===== src/rtl/fifo_wr_arbiter.sv =====
// Round-robin arbiter that shares one FIFO write port among NUM_REQ valid/ready producers in bursts of up to MAX_BURST beats.
// Beats pass through with zero latency after a one-cycle arbitration. fifo_full stalls the current owner without releasing its grant.
module fifo_wr_arbiter #(
    parameter int NUM_REQ    = 4,
    parameter int FIFO_WIDTH = 16,
    parameter int MAX_BURST  = 4
) (
    input  logic                          clk,
    input  logic                          rst,
    input  logic [NUM_REQ-1:0]            req_valid,
    input  logic [NUM_REQ*FIFO_WIDTH-1:0] req_data,
    output logic [NUM_REQ-1:0]            req_ready,
    output logic                          fifo_wr_en,
    output logic [FIFO_WIDTH-1:0]         fifo_data_in,
    input  logic                          fifo_full,
    input  logic                          fifo_wr_ack,
    input  logic                          fifo_overflow,
    output logic [NUM_REQ-1:0]            grant,
    output logic                          busy,
    output logic [15:0]                   xfer_cnt,
    output logic                          ack_err,
    output logic                          ovf_err
);
    localparam int IDXW = $clog2(NUM_REQ);
    localparam logic [0:0] S_IDLE  = 1'b0;
    localparam logic [0:0] S_BURST = 1'b1;
    localparam logic [3:0] BEAT_LAST = 4'(MAX_BURST - 1);

    logic [0:0]         r_state;
    logic [NUM_REQ-1:0] r_grant;
    logic [IDXW-1:0]    r_owner;
    logic [IDXW-1:0]    r_last;
    logic [3:0]         r_beat_cnt;
    logic [15:0]        r_xfer_cnt;
    logic               r_wr_pend;
    logic               r_ack_err;
    logic               r_ovf_err;

    logic               w_in_burst;
    logic               w_owner_vld;
    logic               w_xfer;
    logic               w_any;
    logic [IDXW-1:0]    w_win;
    logic [IDXW-1:0]    w_idx;

    assign w_in_burst  = (r_state == S_BURST);
    assign w_owner_vld = req_valid[r_owner];
    assign w_xfer      = !rst && w_in_burst && w_owner_vld && !fifo_full;

    assign req_ready    = (!rst && w_in_burst && !fifo_full) ? r_grant : '0;
    assign fifo_wr_en   = w_xfer;
    assign fifo_data_in = w_xfer ? req_data[int'(r_owner)*FIFO_WIDTH +: FIFO_WIDTH] : '0;
    assign grant        = r_grant;
    assign busy         = w_in_burst;
    assign xfer_cnt     = r_xfer_cnt;
    assign ack_err      = r_ack_err;
    assign ovf_err      = r_ovf_err;

    // Scan downward so the candidate closest after r_last is written last and wins.
    always_comb begin
        w_win = r_last;
        w_any = 1'b0;
        w_idx = '0;
        for (int i = NUM_REQ; i >= 1; i--) begin
            w_idx = IDXW'((int'(r_last) + i) % NUM_REQ);
            if (req_valid[w_idx]) begin
                w_win = w_idx;
                w_any = 1'b1;
            end
        end
    end

    always_ff @(posedge clk) begin
        if (rst) begin
            r_state    <= S_IDLE;
            r_grant    <= '0;
            r_owner    <= '0;
            r_last     <= IDXW'(NUM_REQ - 1);
            r_beat_cnt <= '0;
            r_xfer_cnt <= '0;
            r_wr_pend  <= 1'b0;
            r_ack_err  <= 1'b0;
            r_ovf_err  <= 1'b0;
        end else begin
            r_wr_pend <= w_xfer;
            if (r_wr_pend && !fifo_wr_ack) r_ack_err <= 1'b1;
            if (fifo_overflow)             r_ovf_err <= 1'b1;
            if (w_xfer)                    r_xfer_cnt <= r_xfer_cnt + 16'd1;

            if (r_state == S_IDLE) begin
                if (w_any && !fifo_full) begin
                    r_state    <= S_BURST;
                    r_grant    <= {{(NUM_REQ-1){1'b0}}, 1'b1} << w_win;
                    r_owner    <= w_win;
                    r_beat_cnt <= '0;
                end
            end else if (!fifo_full) begin
                // A full FIFO freezes the burst; release only on last beat or producer drop.
                if (!w_owner_vld || r_beat_cnt == BEAT_LAST) begin
                    r_state <= S_IDLE;
                    r_last  <= r_owner;
                    r_grant <= '0;
                end else begin
                    r_beat_cnt <= r_beat_cnt + 4'd1;
                end
            end
        end
    end
endmodule

===== config.mk =====
export PLATFORM = ihp-sg13g2
export DESIGN_NAME = fifo_wr_arbiter
export DESIGN_NICKNAME = d
export VERILOG_FILES = /design/src/rtl/fifo_wr_arbiter.sv
export SDC_FILE = /design/constraint.sdc
export NUM_CORES = 1
export LEC_CHECK = 0
export BUFFER_PORTS_ARGS = -buffer_cell sg13g2_buf_2
export CAP_MARGIN = 20
export CORE_MARGIN = 35
export CORE_UTILIZATION = 52
export CTS_CLUSTER_SIZE = 5
export DETAILED_ROUTE_END_ITERATION = 10
export PLACE_DENSITY = 0.87
export SLEW_MARGIN = 20
export SYNTH_ARGS = -nofsm -noshare
export SYNTH_HDL_FRONTEND = slang
export SYNTH_SLANG_ARGS = --single-unit

===== constraint.sdc =====
create_clock -name clk -period 3.35 [get_ports clk]
set_clock_uncertainty 0.15 [all_clocks]
set_input_delay 0 -clock clk [delete_from_list [all_inputs] [get_ports clk]]
set_output_delay 0 -clock clk [all_outputs]
set_load 0.05 [all_outputs]

===== ihp-sg13g2_excerpts/config.mk =====
# Excerpt of ihp-sg13g2/config.mk
# A value set with ?= is a default, which the design's own settings replace.
export DONT_USE_CELLS += \
sg13g2_lgcp_1 \
sg13g2_sighold \
sg13g2_slgcp_1 \
sg13g2_dfrbp_2
export IO_PLACER_V ?= Metal2
export IO_PLACER_H ?= Metal3
export MIN_ROUTING_LAYER    ?= Metal2
export MAX_ROUTING_LAYER    ?= Metal5

===== ihp-sg13g2_excerpts/tech.lef =====
# Excerpt of ihp-sg13g2/lef/sg13g2_tech.lef
LAYER Metal1
  TYPE ROUTING ;
  DIRECTION HORIZONTAL ;
  PITCH 0.42 ;
  WIDTH 0.16 ;
END Metal1
LAYER Metal2
  TYPE ROUTING ;
  DIRECTION VERTICAL ;
  PITCH 0.48 ;
  WIDTH 0.20 ;
END Metal2
LAYER Metal3
  TYPE ROUTING ;
  DIRECTION HORIZONTAL ;
  PITCH 0.42 ;
  WIDTH 0.20 ;
END Metal3
LAYER Metal4
  TYPE ROUTING ;
  DIRECTION VERTICAL ;
  PITCH 0.48 ;
  WIDTH 0.20 ;
END Metal4
LAYER Metal5
  TYPE ROUTING ;
  DIRECTION HORIZONTAL ;
  PITCH 0.42 ;
  WIDTH 0.20 ;
END Metal5
# Excerpt of ihp-sg13g2/lef/sg13g2_stdcell.lef
SITE CoreSite
  CLASS CORE ;
  SIZE 0.48 BY 3.78 ;
END CoreSite

===== ihp-sg13g2_excerpts/setRC.tcl =====
# Excerpt of ihp-sg13g2/setRC.tcl
# kohm/um and pF/um, for estimates until the routed wires are extracted.
set_layer_rc -layer Metal2 -resistance 2.53519E-03 -capacitance 1.69121E-04
set_layer_rc -layer Metal3 -resistance 1.54329E-03 -capacitance 1.82832E-04
set_layer_rc -layer Metal4 -resistance 6.31424E-04 -capacitance 1.66454E-04
set_layer_rc -layer Metal5 -resistance 6.84051E-04 -capacitance 8.57431E-05
set_wire_rc -signal -resistance 2.07259E-03 -capacitance 1.73072E-04
set_wire_rc -clock -resistance 2.48603E-03 -capacitance 1.44812E-04

===== ihp-sg13g2_excerpts/cells.lib =====
/* An excerpt, not the whole library; the values are those that the flow read. Cells: for some kinds
   of gate, the type with the most total area after synthesis of the first run. It also covers part
   of the worst setup path after layout of the first run. Some of that path's arcs have their delay
   table, in full. Where several tables fit an arc's edges, the slowest sets its delay; tables that
   set no delay on this path are left out. Further tables are examples, with their first few index
   points only. Everything else is left out. */
/* ihp-sg13g2/lib/sg13g2_stdcell_typ_1p20V_25C.lib */
library (sg13g2_stdcell_typ_1p20V_25C) {
  delay_model : table_lookup;
  capacitive_load_unit (1,pf);
  leakage_power_unit : "1pW";
  time_unit : "1ns";
  voltage_unit : "1V";
  nom_temperature : 25;
  nom_voltage : 1.2;
  operating_conditions (sg13g2_stdcell_typ_1p20V_25C) {
    process : 1;
    temperature : 25;
    voltage : 1.2;
  }
  power_lut_template (POWER_7x7ds1) {
    variable_1 : input_transition_time;
    variable_2 : total_output_net_capacitance;
  }
  lu_table_template (TIMING_DELAY_7x7ds1) {
    variable_1 : input_net_transition;
    variable_2 : total_output_net_capacitance;
  }
  power_lut_template (passive_POWER_7x1ds1) {
    variable_1 : input_transition_time;
  }
  cell (sg13g2_and2_1) {
    area : 9.072;
    cell_leakage_power : 137.61;
    pin (X) {
      direction : "output";
      function : "(A*B)";
      max_capacitance : 0.3;
    }
    pin (A) {
      direction : "input";
      capacitance : 0.00254256;
    }
    pin (B) {
      direction : "input";
      capacitance : 0.00253612;
    }
  }
  cell (sg13g2_buf_2) {
    area : 9.072;
    pin (X) {
      direction : "output";
      function : "A";
      max_capacitance : 0.6;
      timing () {
        related_pin : "A";
        timing_sense : positive_unate;
        timing_type : combinational;
        cell_rise (TIMING_DELAY_7x7ds1) {
          index_1 ("0.0186, 0.0966, 0.174, 0.3294, 0.6408, 1.263, 2.5074");
          index_2 ("0.001, 0.0468, 0.078, 0.1296, 0.216, 0.36, 0.6");
          values ( \
            "0.0560683, 0.126202, 0.169967, 0.241918, 0.362315, 0.562233, 0.895548", \
            "0.0935084, 0.164723, 0.20844, 0.280341, 0.400506, 0.601202, 0.934418", \
            "0.117733, 0.190429, 0.234213, 0.306203, 0.42641, 0.626761, 0.960431", \
            "0.152792, 0.229717, 0.272788, 0.344359, 0.46425, 0.664215, 0.997503", \
            "0.200937, 0.287749, 0.330368, 0.401223, 0.520785, 0.719891, 1.05289", \
            "0.26609, 0.368462, 0.411913, 0.48229, 0.601108, 0.800279, 1.13212", \
            "0.354724, 0.48041, 0.528316, 0.600564, 0.719995, 0.917843, 1.24889" \
          );
        }
      }
    }
    pin (A) {
      direction : "input";
      capacitance : 0.00261926;
    }
  }
  cell (sg13g2_dfrbpq_1) {
    area : 48.9888;
    cell_leakage_power : 510.516;
    pin (Q) {
      direction : "output";
      function : "IQ";
      max_capacitance : 0.3;
    }
    pin (CLK) {
      direction : "input";
      capacitance : 0.00276968;
      internal_power () {
        rise_power (passive_POWER_7x1ds1) {
          index_1 ("0.0186, 0.0966, 0.174");
          values ( \
            "0.0110468, 0.0106605, 0.0106869" \
          );
        }
      }
    }
    pin (D) {
      direction : "input";
      capacitance : 0.00141962;
    }
    pin (RESET_B) {
      direction : "input";
      capacitance : 0.00508666;
    }
    ff (IQ,IQN) {
      clear : "RESET_B'";
      clocked_on : "CLK";
      next_state : "D";
    }
  }
  cell (sg13g2_inv_2) {
    area : 7.2576;
    pin (Y) {
      direction : "output";
      function : "!(A)";
      max_capacitance : 0.6;
      timing () {
        related_pin : "A";
        timing_sense : negative_unate;
        timing_type : combinational;
        cell_rise (TIMING_DELAY_7x7ds1) {
          index_1 ("0.0186, 0.0966, 0.174, 0.3294, 0.6408, 1.263, 2.5074");
          index_2 ("0.001, 0.0468, 0.078, 0.1296, 0.216, 0.36, 0.6");
          values ( \
            "0.0178818, 0.0843021, 0.127549, 0.198992, 0.318416, 0.517816, 0.849262", \
            "0.0336635, 0.126716, 0.171697, 0.243441, 0.362913, 0.562381, 0.893961", \
            "0.0413265, 0.160105, 0.210484, 0.285225, 0.40538, 0.604393, 0.936297", \
            "0.0504743, 0.212087, 0.275556, 0.362528, 0.490817, 0.692684, 1.02415", \
            "0.0607632, 0.287058, 0.372857, 0.486796, 0.641531, 0.862875, 1.20346", \
            "0.0707555, 0.383972, 0.507, 0.661913, 0.86813, 1.14253, 1.5285", \
            "0.0768273, 0.504002, 0.678295, 0.903117, 1.18919, 1.56176, 2.05379" \
          );
        }
      }
    }
    pin (A) {
      direction : "input";
      capacitance : 0.00567488;
    }
  }
  cell (sg13g2_mux4_1) {
    area : 38.1024;
    cell_leakage_power : 464.975;
    pin (X) {
      direction : "output";
      function : "(A0*(!S0*!S1))+(A1*(S0*!S1))+(A2*(!S0*S1))+(A3*(S0*S1))";
      max_capacitance : 0.3;
      timing () {
        related_pin : "S0";
        timing_sense : positive_unate;
        timing_type : combinational;
        when : "(!A2 * A3 * S1)";
        cell_rise (TIMING_DELAY_7x7ds1) {
          index_1 ("0.0186, 0.0966, 0.174, 0.3294, 0.6408, 1.263, 2.5074");
          index_2 ("0.001, 0.0234, 0.039, 0.0648, 0.108, 0.18, 0.3");
          values ( \
            "0.120473, 0.201212, 0.245938, 0.31833, 0.438591, 0.638412, 0.971346", \
            "0.158619, 0.239544, 0.284612, 0.357111, 0.477384, 0.677227, 1.01079", \
            "0.187564, 0.270084, 0.315357, 0.387927, 0.508186, 0.708321, 1.04138", \
            "0.230923, 0.317411, 0.362997, 0.435976, 0.556406, 0.756398, 1.08933", \
            "0.294302, 0.388551, 0.435374, 0.508506, 0.629241, 0.828878, 1.16201", \
            "0.379656, 0.490892, 0.539744, 0.613962, 0.734719, 0.93428, 1.26718", \
            "0.489721, 0.62756, 0.683652, 0.761491, 0.883191, 1.08307, 1.41562" \
          );
        }
      }
      internal_power () {
        related_pin : "S1";
        rise_power (POWER_7x7ds1) {
          index_1 ("0.0186, 0.0966, 0.174");
          index_2 ("0.001, 0.0234");
          values ( \
            "0.00743647, 0.00773567", \
            "0.00772987, 0.00809227", \
            "0.00800182, 0.00827592" \
          );
        }
      }
    }
    pin (A0) {
      direction : "input";
      capacitance : 0.0027824;
    }
    pin (A1) {
      direction : "input";
      capacitance : 0.00275974;
    }
    pin (A2) {
      direction : "input";
      capacitance : 0.00278105;
    }
    pin (A3) {
      direction : "input";
      capacitance : 0.00284281;
    }
    pin (S0) {
      direction : "input";
      capacitance : 0.00824878;
    }
    pin (S1) {
      direction : "input";
      capacitance : 0.00501805;
    }
  }
  cell (sg13g2_nor2_1) {
    area : 7.2576;
    cell_leakage_power : 82.9235;
    pin (Y) {
      direction : "output";
      function : "!(A+B)";
      max_capacitance : 0.3;
    }
    pin (A) {
      direction : "input";
      capacitance : 0.00304068;
    }
    pin (B) {
      direction : "input";
      capacitance : 0.00291906;
    }
  }
}

Word-level counts from Yosys, hierarchy flattened. Index checks and enable logic that the tools add are counted.

Output and inout bits: 44. Word-level logic and storage cells: 76. Register bits after elaboration: 32.

Multiplexer cells: 32. Add/sub/neg operators: 6. Bitwise logic cells: 2. Equal/unequal tests: 4. $lt $le $gt $ge: 5. Reductions and logical operators: 16. Shifts and indexed selects: 2.

Operator list (number): $shiftx A64 B7 Y16 (1); $mux W4 (9); $add A16 B1 Y16 const B (1); $mux W16 (1); $lt A2 B3 Y1 const B (5); $mux W1 (13); $bmux W1 S2 (5); $reduce_and A3 Y1 (3); $mux W2 (4); $logic_and A1 B1 Y1 (6); $add A2 B1 Y2 const B (2); $add A2 B2 Y2 const B (2); $add A4 B1 Y4 const B (1); $eq A4 B2 Y1 const B (1); $logic_not A1 Y1 (4); $ne A2 B2 Y1 const B (2); $shl A1 B2 Y4 const A (1); $ne A2 B1 Y1 const B (1); $not A1 Y1 (2); $reduce_and A2 Y1 (1); $reduce_bool A2 Y1 (1); $logic_or A1 B1 Y1 (1).

Logic depth before layout (Yosys ltp). Gate-level depths: netlist of the first run.

Depth after elaboration: 10. Mapped depth: 8.

Worst setup path before layout of the first run. OpenSTA, ideal clock, no wires.

Kind: reg-to-output. Start point: register r_state, in the netlist busy. End point: output port fifo_data_in[10]. Cell stages (with the launch flop): 7. Data arrival time: 1.448 ns. Data required time: 3.200 ns. Slack: 1.752 ns. Cell sequence: dfrbpq_1 nor2b_1 nand3_1 inv_2 buf_2 buf_2 and2_1.

Cells in the longest elaborated chain, start to end: 4.

RTL lines: start: declaration (RTL line 29) `logic [0:0] r_state;`; start signal: assignment (RTL line 75) `r_state <= S_IDLE;`; start signal: assignment (RTL line 92) `r_state <= S_BURST;`; start signal: assignment (RTL line 100) `r_state <= S_IDLE;`; $logic_and A1 B1 Y1 (3 in a row) (RTL line 48) `assign w_xfer = !rst && w_in_burst && w_owner_vld && !fifo_full;`; net fifo_wr_en (RTL line 13) `output logic fifo_wr_en,`; $mux W16 (RTL line 52) `assign fifo_data_in = w_xfer ? req_data[int'(r_owner)*FIFO_WIDTH +: FIFO_WIDTH] : '0;`; end: declaration (RTL line 14) `output logic [FIFO_WIDTH-1:0] fifo_data_in,`.

The timed path passes the listed nets, and every way through them passes these cells.

Worst setup path after layout of the first run.
Start point: register r_owner[0]. End point: output port fifo_data_in[13].

Cells in the longest elaborated chain, start to end: 5. Elaborated cells between the ends (all ways): 6. Classes of those cells: 1 x shift; 3 x mux; 2 x reduce/logical.

RTL lines: start: declaration (RTL line 31) `logic [IDXW-1:0] r_owner;`; start signal: assignment (RTL line 94) `r_owner <= w_win;`; branches (longest 4 deep; another with $shiftx A64 B7 Y16); $mux W16 * (RTL line 52).

Mark *: on every way between the ends. The select of a mux whose other input is x is not followed.

Cells and area after synthesis of the first run, for the excerpt's cell types.
Instances and area: dfrbpq_1 (number 32, area of all instances 1567.6 µm²); mux4_1 (number 17, area of all instances 647.7 µm²); and2_1 (number 24, area of all instances 217.7 µm²); nor2_1 (number 27, area of all instances 196.0 µm²); buf_2 (number 3, area of all instances 27.2 µm²); inv_2 (number 1, area of all instances 7.3 µm²); types not in the excerpt (20) (number 123, area of all instances 1226.5 µm²); total (number 227, area of all instances 3890.1 µm²).

Cell delays on the worst setup path of the routed design of the first run. Loads are pin plus wire capacitance. Wire resistance can move a delay away from a plain table lookup.

Kind: reg-to-output. Clock arrival at the launching flip-flop: 0.2136 ns.

Arc by arc: dfrbpq_1 (timing arc CLK -> Q, edge in and out rise -> rise, input wire delay 0.0000 ns, input slew 0.0369 ns, output load 0.0724 pF, arc delay 0.3660 ns, arrival at the output 0.5795 ns); mux4_1 (timing arc S0 -> X, edge in and out rise -> rise, input wire delay 0.0015 ns, input slew 0.2963 ns, output load 0.0139 pF, arc delay 0.2710 ns, arrival at the output 0.8520 ns); nand3_1 (timing arc C -> Y, edge in and out rise -> fall, input wire delay 0.0001 ns, input slew 0.0802 ns, output load 0.0228 pF, arc delay 0.2136 ns, arrival at the output 1.0657 ns); inv_2 (timing arc A -> Y, edge in and out fall -> rise, input wire delay 0.0001 ns, input slew 0.2172 ns, output load 0.0188 pF, arc delay 0.0945 ns, arrival at the output 1.1603 ns); buf_1 (timing arc A -> X, edge in and out rise -> rise, input wire delay 0.0001 ns, input slew 0.0777 ns, output load 0.0372 pF, arc delay 0.1791 ns, arrival at the output 1.3395 ns); buf_1 (timing arc A -> X, edge in and out rise -> rise, input wire delay 0.0008 ns, input slew 0.1569 ns, output load 0.0300 pF, arc delay 0.1842 ns, arrival at the output 1.5245 ns); and2_1 (timing arc A -> X, edge in and out rise -> rise, input wire delay 0.0002 ns, input slew 0.1284 ns, output load 0.0039 pF, arc delay 0.1162 ns, arrival at the output 1.6408 ns); buf_2 (timing arc A -> X, edge in and out rise -> rise, input wire delay 0.0000 ns, input slew 0.0327 ns, output load 0.0608 pF, arc delay 0.1514 ns, arrival at the output 1.7923 ns).

Data arrival time: 1.7944 ns. Data required time: 3.2000 ns. Slack: 1.4056 ns.

==> results.cfg, run 1 <==
[placed_design]
io_buffers = 116
place_ws_ns = 1.630
dpl.hpwl_um = 9832
place_congestion = 0.5554

[sta]
hold_viol = 0
fin_tns_setup_ns = 0
rsz0062_at_grt = no
maxSlewViolCount = 0
min_period_ns = 1.944
maxSlewHeadroom_pct = 83.56
setup_viol = 0
post-route-period-util_pct = 58.04
fmax_mhz = 514.3
worst_pin_slew_ns = 0.4122
timing.final.ws_setup_ns = 1.406
drv_fanout = 0

[clock_tree]
holdBufCountCts = 4
cts_made_buffers = 9
clock_latency_ns = 0.22
clock_sinks = 32
cts_root_buf = buf_4
clock_path_buffers = 2
htreeDepth = 3
postCtsSetupRepairBufs = 0
post_cts_resized = 0
cts.reportedPaths.clkPinSlew_ns = 0.04
cts_tree = done

[synth]
yosys_warnings = 1
synth.distinct_cells = 26
avgSynthCellArea_um2 = 17.14
synth_cells = 227
synth_area_mm2 = 0.003890
ys_seq_elements = 32
yosysSeqAreaShare_pct = 40.30

[grt]
grt.total_usage_pct = 6.069
grt_max_degree = 9
grt_pass1_wl_um = 15850
antenna_found_initial = 0
grt_pass1_vias = 2087
overflow = 0

[flow_run]
cap_violations = 0

[final_layout]
drive_gt1_share_pct = 32.47
layout_commonest_cell = buf_2
n_antenna_cell = 0
final_cell_mix = 116 x buf_2, 32 x dfrbpq_1, 32 x tiehi
nNetsFinal = 463
area_growth_pct = 36.52

[critical_path]
critPathLaunchType = register
reg2reg_slack_ns = 1.64
crit_required_ns = 3.20
cp.arrival_ns = 1.79
path_max_fanout = 8
end_kind = primary output
rr_startpoint = r_owner[0]$_SDFFE_PP0P_
criticalPathCategory = register to primary output
rr_worst_depth = 6
rr_endpoint = xfer_cnt[15]$_SDFFE_PP0P_

[power]
power_mw = 0.8565
leakage_nw = 148.0
irDropWorstVdd_v = 0.001248
clockPowerShare_pct = 21.7
combPwrFrac_pct = 16.3
p_int_mw = 0.6977
swShare_pct = 18.52
seq_power_share_pct = 62.0
cellPowerDensity_mw_per_mm2 = 161.3
power.switching_mw = 0.1586

[floorplan]
coreArea_mm2 = 0.007185
n_tap_cell = 0
start_util_pct = 54.14
die-area_mm2 = 0.02449
fp.dieH_um = 156.5
die_width_um = 156.5
rows = 22
io-pin-count = 117

[routing]
wl_per_cell_um = 29.34
vias = 2060
drc = 0
drtIter0Drc = 130
metal3_length_um = 3572
drtPass1Iterations = 4
metal2Wirelength_um = 7679
wl_metal4_um = 133
via_per_inst = 5.309
wl_um = 11390
drtAntennaViolNets = 0

[worst_hold_path]
hp-start = req_valid[0]
min_to = grant[3]$_SDFFE_PP0P_
min_path_type = input port to register
min_path_cells = 6

[outcome]
status = completed
[registers in the layout, summed over array words and instances (netlist names)]
signal	flops
r_last	2
r_wr_pend	1
ack_err	1
r_beat_cnt	4
ovf_err	1
r_owner	2
grant	4
busy	1
xfer_cnt	16
[power groups by stage]
stage               clock, mW  combinational [mW]  sequential, mW
finish                  0.186               0.140           0.531
global route            0.200               0.149           0.532
CTS                     0.187               0.139           0.531
detailed placement          0               0.135           0.537
global placement            0               0.132           0.536
floorplan                   0              0.0856           0.542
[cell type report]
class / count / area (um^2)
clock buffers: 9 / 130.6
fillers: 346 / 1874
inverters: 10 / 56.25
multi-input cells: 173 / 2119
flip-flops and latches: 32 / 1568
tie cells: 32 / 232.2
repair buffers: 132 / 1205
[worst max-delay path by stage]
stage                       startpoint                to  depth (start not counted)
5_1_grt        r_owner[0]$_SDFFE_PP0P_   fifo_data_in[2]                          7
3_5_place_dp   r_owner[0]$_SDFFE_PP0P_  fifo_data_in[11]                          7
6_report       r_owner[0]$_SDFFE_PP0P_  fifo_data_in[13]                          7
4_1_cts        r_owner[0]$_SDFFE_PP0P_  fifo_data_in[11]                          7
2_1_floorplan          busy$_SDFF_PP0_  fifo_data_in[10]                          6
3_3_place_gp   r_owner[0]$_SDFFE_PP0P_  fifo_data_in[11]                          7
[worst max-delay path, stage by stage, from the launching register on]
cell and delay [ns]:
dfrbpq_1 0.37, mux4_1 0.27, nand3_1 0.21, inv_2 0.09, buf_1 0.18, buf_1 0.18
and2_1 0.12, buf_2 0.15
[through the flow]
stage	area [um^2]	utilization [%]	hold WS, ns	cells
2_1_floorplan	4115	-	-0.04215	258
3_3_place_gp	5115	71.19	0.03111	375
3_5_place_dp	5115	71.19	0.03772	375
4_1_cts	5311	73.91	0.07257	388
5_1_grt	5311	73.91	0.1122	388
6_report	5311	73.91	0.08532	388
[synth_stat cells, drive strengths merged]
library cell	instances	area share, %
a21oi	10	2.3
nor3	7	1.6
o21ai	11	2.6
xor2	2	0.75
mux2	6	2.8
tiehi	1	0.19
and2	24	5.6
inv	10	1.4
nor2b	9	2.1
xnor2	7	2.6
dfrbpq	32	40
buf	11	3.6
nand2b	4	0.93
nand2	15	2.8
nand4	4	1.1
or3	3	0.98
or2	2	0.47
a21o	1	0.33
nor4	4	1.1
nand3	20	4.7
mux4	17	17
nor2	27	5.0
[layer usage]
metal | global-route usage [%] | vias up | share of wire [%]
Metal4 | 0 | 0 | 1.2
Metal2 | 18.22 | 900 | 67
Metal3 | 7.286 | 30 | 31
Metal5 | 0 | - | 0
Metal1 | - | 1130 | -
[kinds of logic after synthesis]
kind of cell           Yosys count  synth area share, %
AND/OR/NAND/NOR                119                26.45
flip-flops                      32                40.30
multiplexers                    23                19.45
AO/OA/AOI/OAI                   22                5.224
buffers and inverters           21                5.037
XOR/XNOR                         9                3.358
other                            1               0.1866
Note: power is estimated with default switching activity, not from simulation.
==> run 2, diff against run 1 <==
ABC_AREA = 1   (was default)
CORE_UTILIZATION = 49   (was 52)
PLACE_DENSITY = 0.82   (was 0.87)
clock period = 1.9 ns   (was 3.35 ns; I/O delays follow)
==> run 2 against run 1 <==
  * Final cell count up 28%
  * Highest routed layer unchanged
  * Sequential share of layout area decreased by 1.2 points
  * Register-to-register slack lost 1.5 ns
  * Global-route usage fell by 0.13 points
  * Utilization fell by 3.3 points
==> results.cfg, run 2 <==
[clock_tree]
cts_tree = done
cts_made_buffers = 9
htreeDepth = 3
clock_latency_ns = 0.21
cts.reportedPaths.clkPinSlew_ns = 0.04
cts_root_buf = buf_4
clock_sinks = 32
clock_path_buffers = 2

[power]
cellPowerDensity_mw_per_mm2 = 282.2
power_mw = 1.563
irDropWorstVdd_v = 0.002381
leakage_nw = 169.1

[critical_path]
rr_worst_depth = 10
cpLargestDelayFamily = simple AND/OR/NAND/NOR gates
cp.arrival_ns = 1.69
end_kind = register
reg2reg_slack_ns = 0.15
critPathLaunchType = register
max_stage_delay_ns = 0.23
criticalPathCategory = register to register
rr_startpoint = busy$_SDFF_PP0_
crit_chain = inv_1 -> nor3_2 -> nand3_1 -> nor3_2 -> nand4_1 -> nor2_2 -> nand2_1 -> nor2_2 -> o21ai_1 -> nor2b_1
rr_endpoint = xfer_cnt[14]$_SDFFE_PP0P_
critPathBufInv = 1
path_max_fanout = 5
cp_slowest_cell = nand4_1
crit_required_ns = 1.84
startpoint = busy$_SDFF_PP0_

[placed_design]
dp_cells = 481
io_buffers = 116
dpl.hpwl_um = 10490
place_ws_ns = 0.1785
place_congestion = 0.6004

[sta]
setup_viol = 0
timing.final.ws_setup_ns = 0.1523
maxSlewHeadroom_pct = 91.95
maxSlewViolCount = 0
post-route-period-util_pct = 91.99
fmax_mhz = 572.2
fin_tns_setup_ns = 0
worst_pin_slew_ns = 0.2017
drv_fanout = 0
rsz0062_at_grt = no
min_period_ns = 1.748
hold_viol = 0

[floorplan]
fp.dieH_um = 160.7
io-pin-count = 117
start_util_pct = 51.36
coreArea_mm2 = 0.007845
die_width_um = 160.7
n_tap_cell = 0
rows = 23
die-area_mm2 = 0.02582

[routing]
vias = 2590
metal2Wirelength_um = 5236
via_per_inst = 5.232
metal3_length_um = 6695
wl_um = 12090
drc = 0
drtIter0Drc = 139
wl_per_cell_um = 24.43
drtPass1Iterations = 4
drtAntennaViolNets = 0
wl_metal4_um = 161

[final_layout]
final_cell_mix = 116 x buf_2, 46 x inv_1, 45 x a21oi_1
largest_reg_flops = 16
nNetsFinal = 570
stdcell_count = 495
drive_gt1_share_pct = 26.46
layout_commonest_cell = buf_2
final_util_pct = 70.61
area_growth_pct = 37.46
n_antenna_cell = 0

[synth]
yosys-top-cells-count = 46 x inv_1, 45 x a21oi_1, 37 x nor2_1
yosys_warnings = 1
yosysMostFrequentCell = inv_1
yosysSeqAreaShare_pct = 38.90
ys_seq_elements = 32
synth_largest_area_cell = dfrbpq_1
synth-main-ff-cell = dfrbpq_1
synth.area.top_cells = dfrbpq_1 39%, a21oi_1 10%, nand2b_1 7.9%, nor2_1 6.7%, inv_1 6.2%
avgSynthCellArea_um2 = 12.32
synth.distinct_cells = 25
synth_area_mm2 = 0.004030
synth_top_area_share_pct = 38.90
synth_cells = 327

[outcome]
status = completed

[grt]
grt_pass1_vias = 2341
antenna_found_initial = 0
grt_max_degree = 9
grt.total_usage_pct = 5.940
overflow = 0
grt_pass1_wl_um = 16820

[worst_hold_path]
min_path_cells = 5
min_path_type = input port to register
hp-start = req_valid[2]
min_to = busy$_SDFF_PP0_

[flow_run]
cap_violations = 0
[run 2: where the power goes]
part | internal (mW) | switching [mW]
logic | 0.124 | 0.177
clock network | 0.173 | 0.147
registers | 0.930 | 0.0113
[run 2: final cells by class]
type | count | area (um^2)
fill | 425 | 2306
multi-input combinational | 232 | 2067
sequential | 32 | 1568
timing repair buffer | 144 | 1292
inverter | 46 | 250.4
tie | 32 | 232.2
clock buffer | 9 | 130.6
[run 2: worst max-delay path by stage]
stage                                end  slack (ns)  depth (start not counted)
2_1_floorplan  xfer_cnt[13]$_SDFFE_PP0P_        0.21                         10
3_3_place_gp   xfer_cnt[14]$_SDFFE_PP0P_        0.28                         11
3_5_place_dp   xfer_cnt[13]$_SDFFE_PP0P_        0.18                         11
4_1_cts        xfer_cnt[14]$_SDFFE_PP0P_        0.12                         11
5_1_grt        xfer_cnt[14]$_SDFFE_PP0P_       0.003                         10
6_report       xfer_cnt[14]$_SDFFE_PP0P_        0.15                         10
[run 2: kinds of logic (layout without fill, tap and decap cells)]
kind of cell,Yosys count,count (layout),share of synthesized area (%)
flip-flops,32,32,38.90
XOR/XNOR,2,2,0.7204
AND/OR/NAND/NOR,152,152,32.51
other,1,32,0.1801
buffers and inverters,62,199,9.726
AO/OA/AOI/OAI,78,78,17.96
[run 2: timing repair]
item	CTS	global route
endpoints found under the setup margin	0	2
resized for setup	0	1
hold buffers	4	0
setup buffers	0	1
endpoints found under the hold margin	10	0
[run 2: worst reg2reg max path, stage by stage, from the launching register on]
cell and delay (ns):
dfrbpq_1 0.22, inv_1 0.10, nor3_2 0.10, nand3_1 0.18, nor3_2 0.16, nand4_1 0.23, nor2_2 0.12, nand2_1 0.13
nor2_2 0.08, o21ai_1 0.08, nor2b_1 0.07
[run 2: through the flow]
stage	area, um^2	hold WS (ns)
detailed placement	5333	0.02884
global placement	5333	0.02281
finish	5539	0.03291
floorplan	4255	-0.04215
CTS	5528	0.02498
global route	5539	0.05253
[run 2: per-layer routing]
metal	vias up	share of wire [%]	track usage (%)
Metal1	1397	-	-
Metal2	1144	43	11.94
Metal3	49	55	11.76
Metal4	0	1.3	0
Metal5	-	0	0
==> run 3, diff against run 2 <==
--- a/config.mk
+++ b/config.mk
@@ -19 +19,2 @@
 export SYNTH_SLANG_ARGS = --single-unit
+export TNS_END_PERCENT = 1
==> constraint.sdc (replaced) <==
create_clock -name clk -period 1.9 [get_ports clk]
set_clock_uncertainty 0.15 [all_clocks]
set_input_delay 0.095 -clock clk [delete_from_list [all_inputs] [get_ports clk]]
set_output_delay 0.095 -clock clk [all_outputs]
set_load 0.05 [all_outputs]
==> run 3 against run 2 <==
  * Critical path depth is 1 higher
  * Non-clock buffer count is 1 lower
  * Utilization is 0.21 points lower
  * Largest power group unchanged
  * Sequential share of layout area is 0.084 points higher
  * Critical path type is now input port to register
  * Hold slack better by 0.029 ns
==> results.cfg, run 3 (synthesis results as in run 2) <==
[grt]
grt_use_metal3_pct = 12.07
grt_pass1_vias = 2494
gr-max-usage-layer = Metal2
grt_use_metal4_pct = 0
overflow = 0
grt_pass1_wl_um = 17670
grt.metal2_usage_pct = 12.67
antenna_found_initial = 0
grt_max_degree = 9
grt.total_usage_pct = 6.188

[worst_hold_path]
hp-start = rst
min_path_type = input port to register

[final_layout]
drive_gt1_share_pct = 26.72
nNetsFinal = 569
final_cell_mix = 118 x buf_2, 46 x inv_1, 45 x a21oi_1
n_antenna_cell = 0
largest_reg_flops = 16
area_growth_pct = 37.06
layout_commonest_cell = buf_2

[clock_tree]
cts_made_buffers = 9
htreeDepth = 3
cts_tree = done
clock_latency_ns = 0.22
cts.reportedPaths.clkPinSlew_ns = 0.04
clock_path_buffers = 2
clock_sinks = 32
cts_root_buf = buf_4

[flow_run]
cap_violations = 0

[sta]
worst_pin_slew_ns = 0.2110
min_period_ns = 1.799
maxSlewHeadroom_pct = 91.58
post-route-period-util_pct = 94.71
fmax_mhz = 555.7
setup_viol = 0
whs_ns = 0.06160
rsz0062_at_grt = yes
hold_viol = 0
drv_fanout = 0
maxSlewViolCount = 0

[critical_path]
cp.arrival_ns = 1.75
rr_worst_depth = 11
end_kind = register
startpoint = fifo_full
criticalPathCategory = input port to register
rr_startpoint = r_owner[0]$_SDFFE_PP0P_
critPathLaunchType = input port
reg2reg_slack_ns = 0.15
path_max_fanout = 4
crit_required_ns = 1.85
cp-endpoint = xfer_cnt[15]$_SDFFE_PP0P_
rr_endpoint = xfer_cnt[15]$_SDFFE_PP0P_

[routing]
drtPass1Iterations = 4
drtAntennaViolNets = 0
wl_um = 12400
wl_per_cell_um = 25.09
drc = 0
drtIter0Drc = 164
vias = 2631
via_per_inst = 5.326

[floorplan]
fp.dieH_um = 160.7
coreArea_mm2 = 0.007845
n_tap_cell = 0
start_util_pct = 51.36
io-pin-count = 117
die-area_mm2 = 0.02582
die_width_um = 160.7
rows = 23

[power]
power_mw = 1.569
irDropWorstVdd_v = 0.002943
cellPowerDensity_mw_per_mm2 = 284.1
leakage_nw = 168.4

[placed_design]
place_congestion = 0.6030
dpl.hpwl_um = 10720
io_buffers = 116

[outcome]
status = completed
-- run 3: cell types whose count changed in the layout (fill, tap and decap cells not counted), sizes merged --
cell / delta
dlygate4sd3: -1
-- run 3: timing repair --
item | CTS | global route
setup buffers | 0 | 1
resized for setup | 0 | 2
endpoints found under the hold margin | 3 | 0
setup endpoints to repair | 0 | 8
hold buffers | 3 | 0
-- run 3: layout make-up --
cell class / count / area (um^2)
Timing Repair Buffer: 143 / 1279
Multi-Input combinational cell: 232 / 2063
Fill cell: 436 / 2322
Tie cell: 32 / 232.2
Sequential cell: 32 / 1568
Clock buffer: 9 / 130.6
Inverter: 46 / 250.4
-- run 3: where the power goes --
group	internal, mW	total, mW	switching (mW)
clock network	0.173	0.323	0.150
registers	0.930	0.942	0.0116
logic	0.124	0.305	0.181
total	1.23	1.57	0.342
-- run 3: how the worst min path moves through the flow --
stage | to | cells past startpoint
6_report | grant[3]$_SDFFE_PP0P_ | 3
3_3_place_gp | ovf_err$_SDFFE_PP0P_ | 3
4_1_cts | grant[3]$_SDFFE_PP0P_ | 3
3_5_place_dp | ovf_err$_SDFFE_PP0P_ | 3
5_1_grt | grant[3]$_SDFFE_PP0P_ | 3
2_1_floorplan | ovf_err$_SDFFE_PP0P_ | 2
-- run 3: per-layer routing --
layer,vias to the layer above,share of wire (%),wire length (um)
Metal5,-,0,0
Metal4,0,1.4,174
Metal3,44,56,6898
Metal2,1198,43,5324
Metal1,1389,-,-
-- run 3: critical path, cell delays in order --
cell,delay (ns)
dlygate4sd3_1,0.36
buf_2,0.09
nor3_2,0.12
nand3_1,0.21
nor3_2,0.17
nand4_1,0.18
buf_1,0.11
nor3_2,0.13
nand3_1,0.13
nand2b_1,0.06
nor2b_1,0.09
-- run 3: stage by stage --
stage	util, %	TNS (ns)	cells	cell area [um^2]	worst slack [ns]
after CTS	70.26	0	493	5512	0.1051
after global routing	70.40	-0.03135	494	5523	-0.02065
after global placement	67.97	0	481	5333	0.2733
after detailed placement	67.97	0	481	5333	0.1757
final	70.40	0	494	5523	0.1006
after floorplan	-	0	358	4255	0.2056
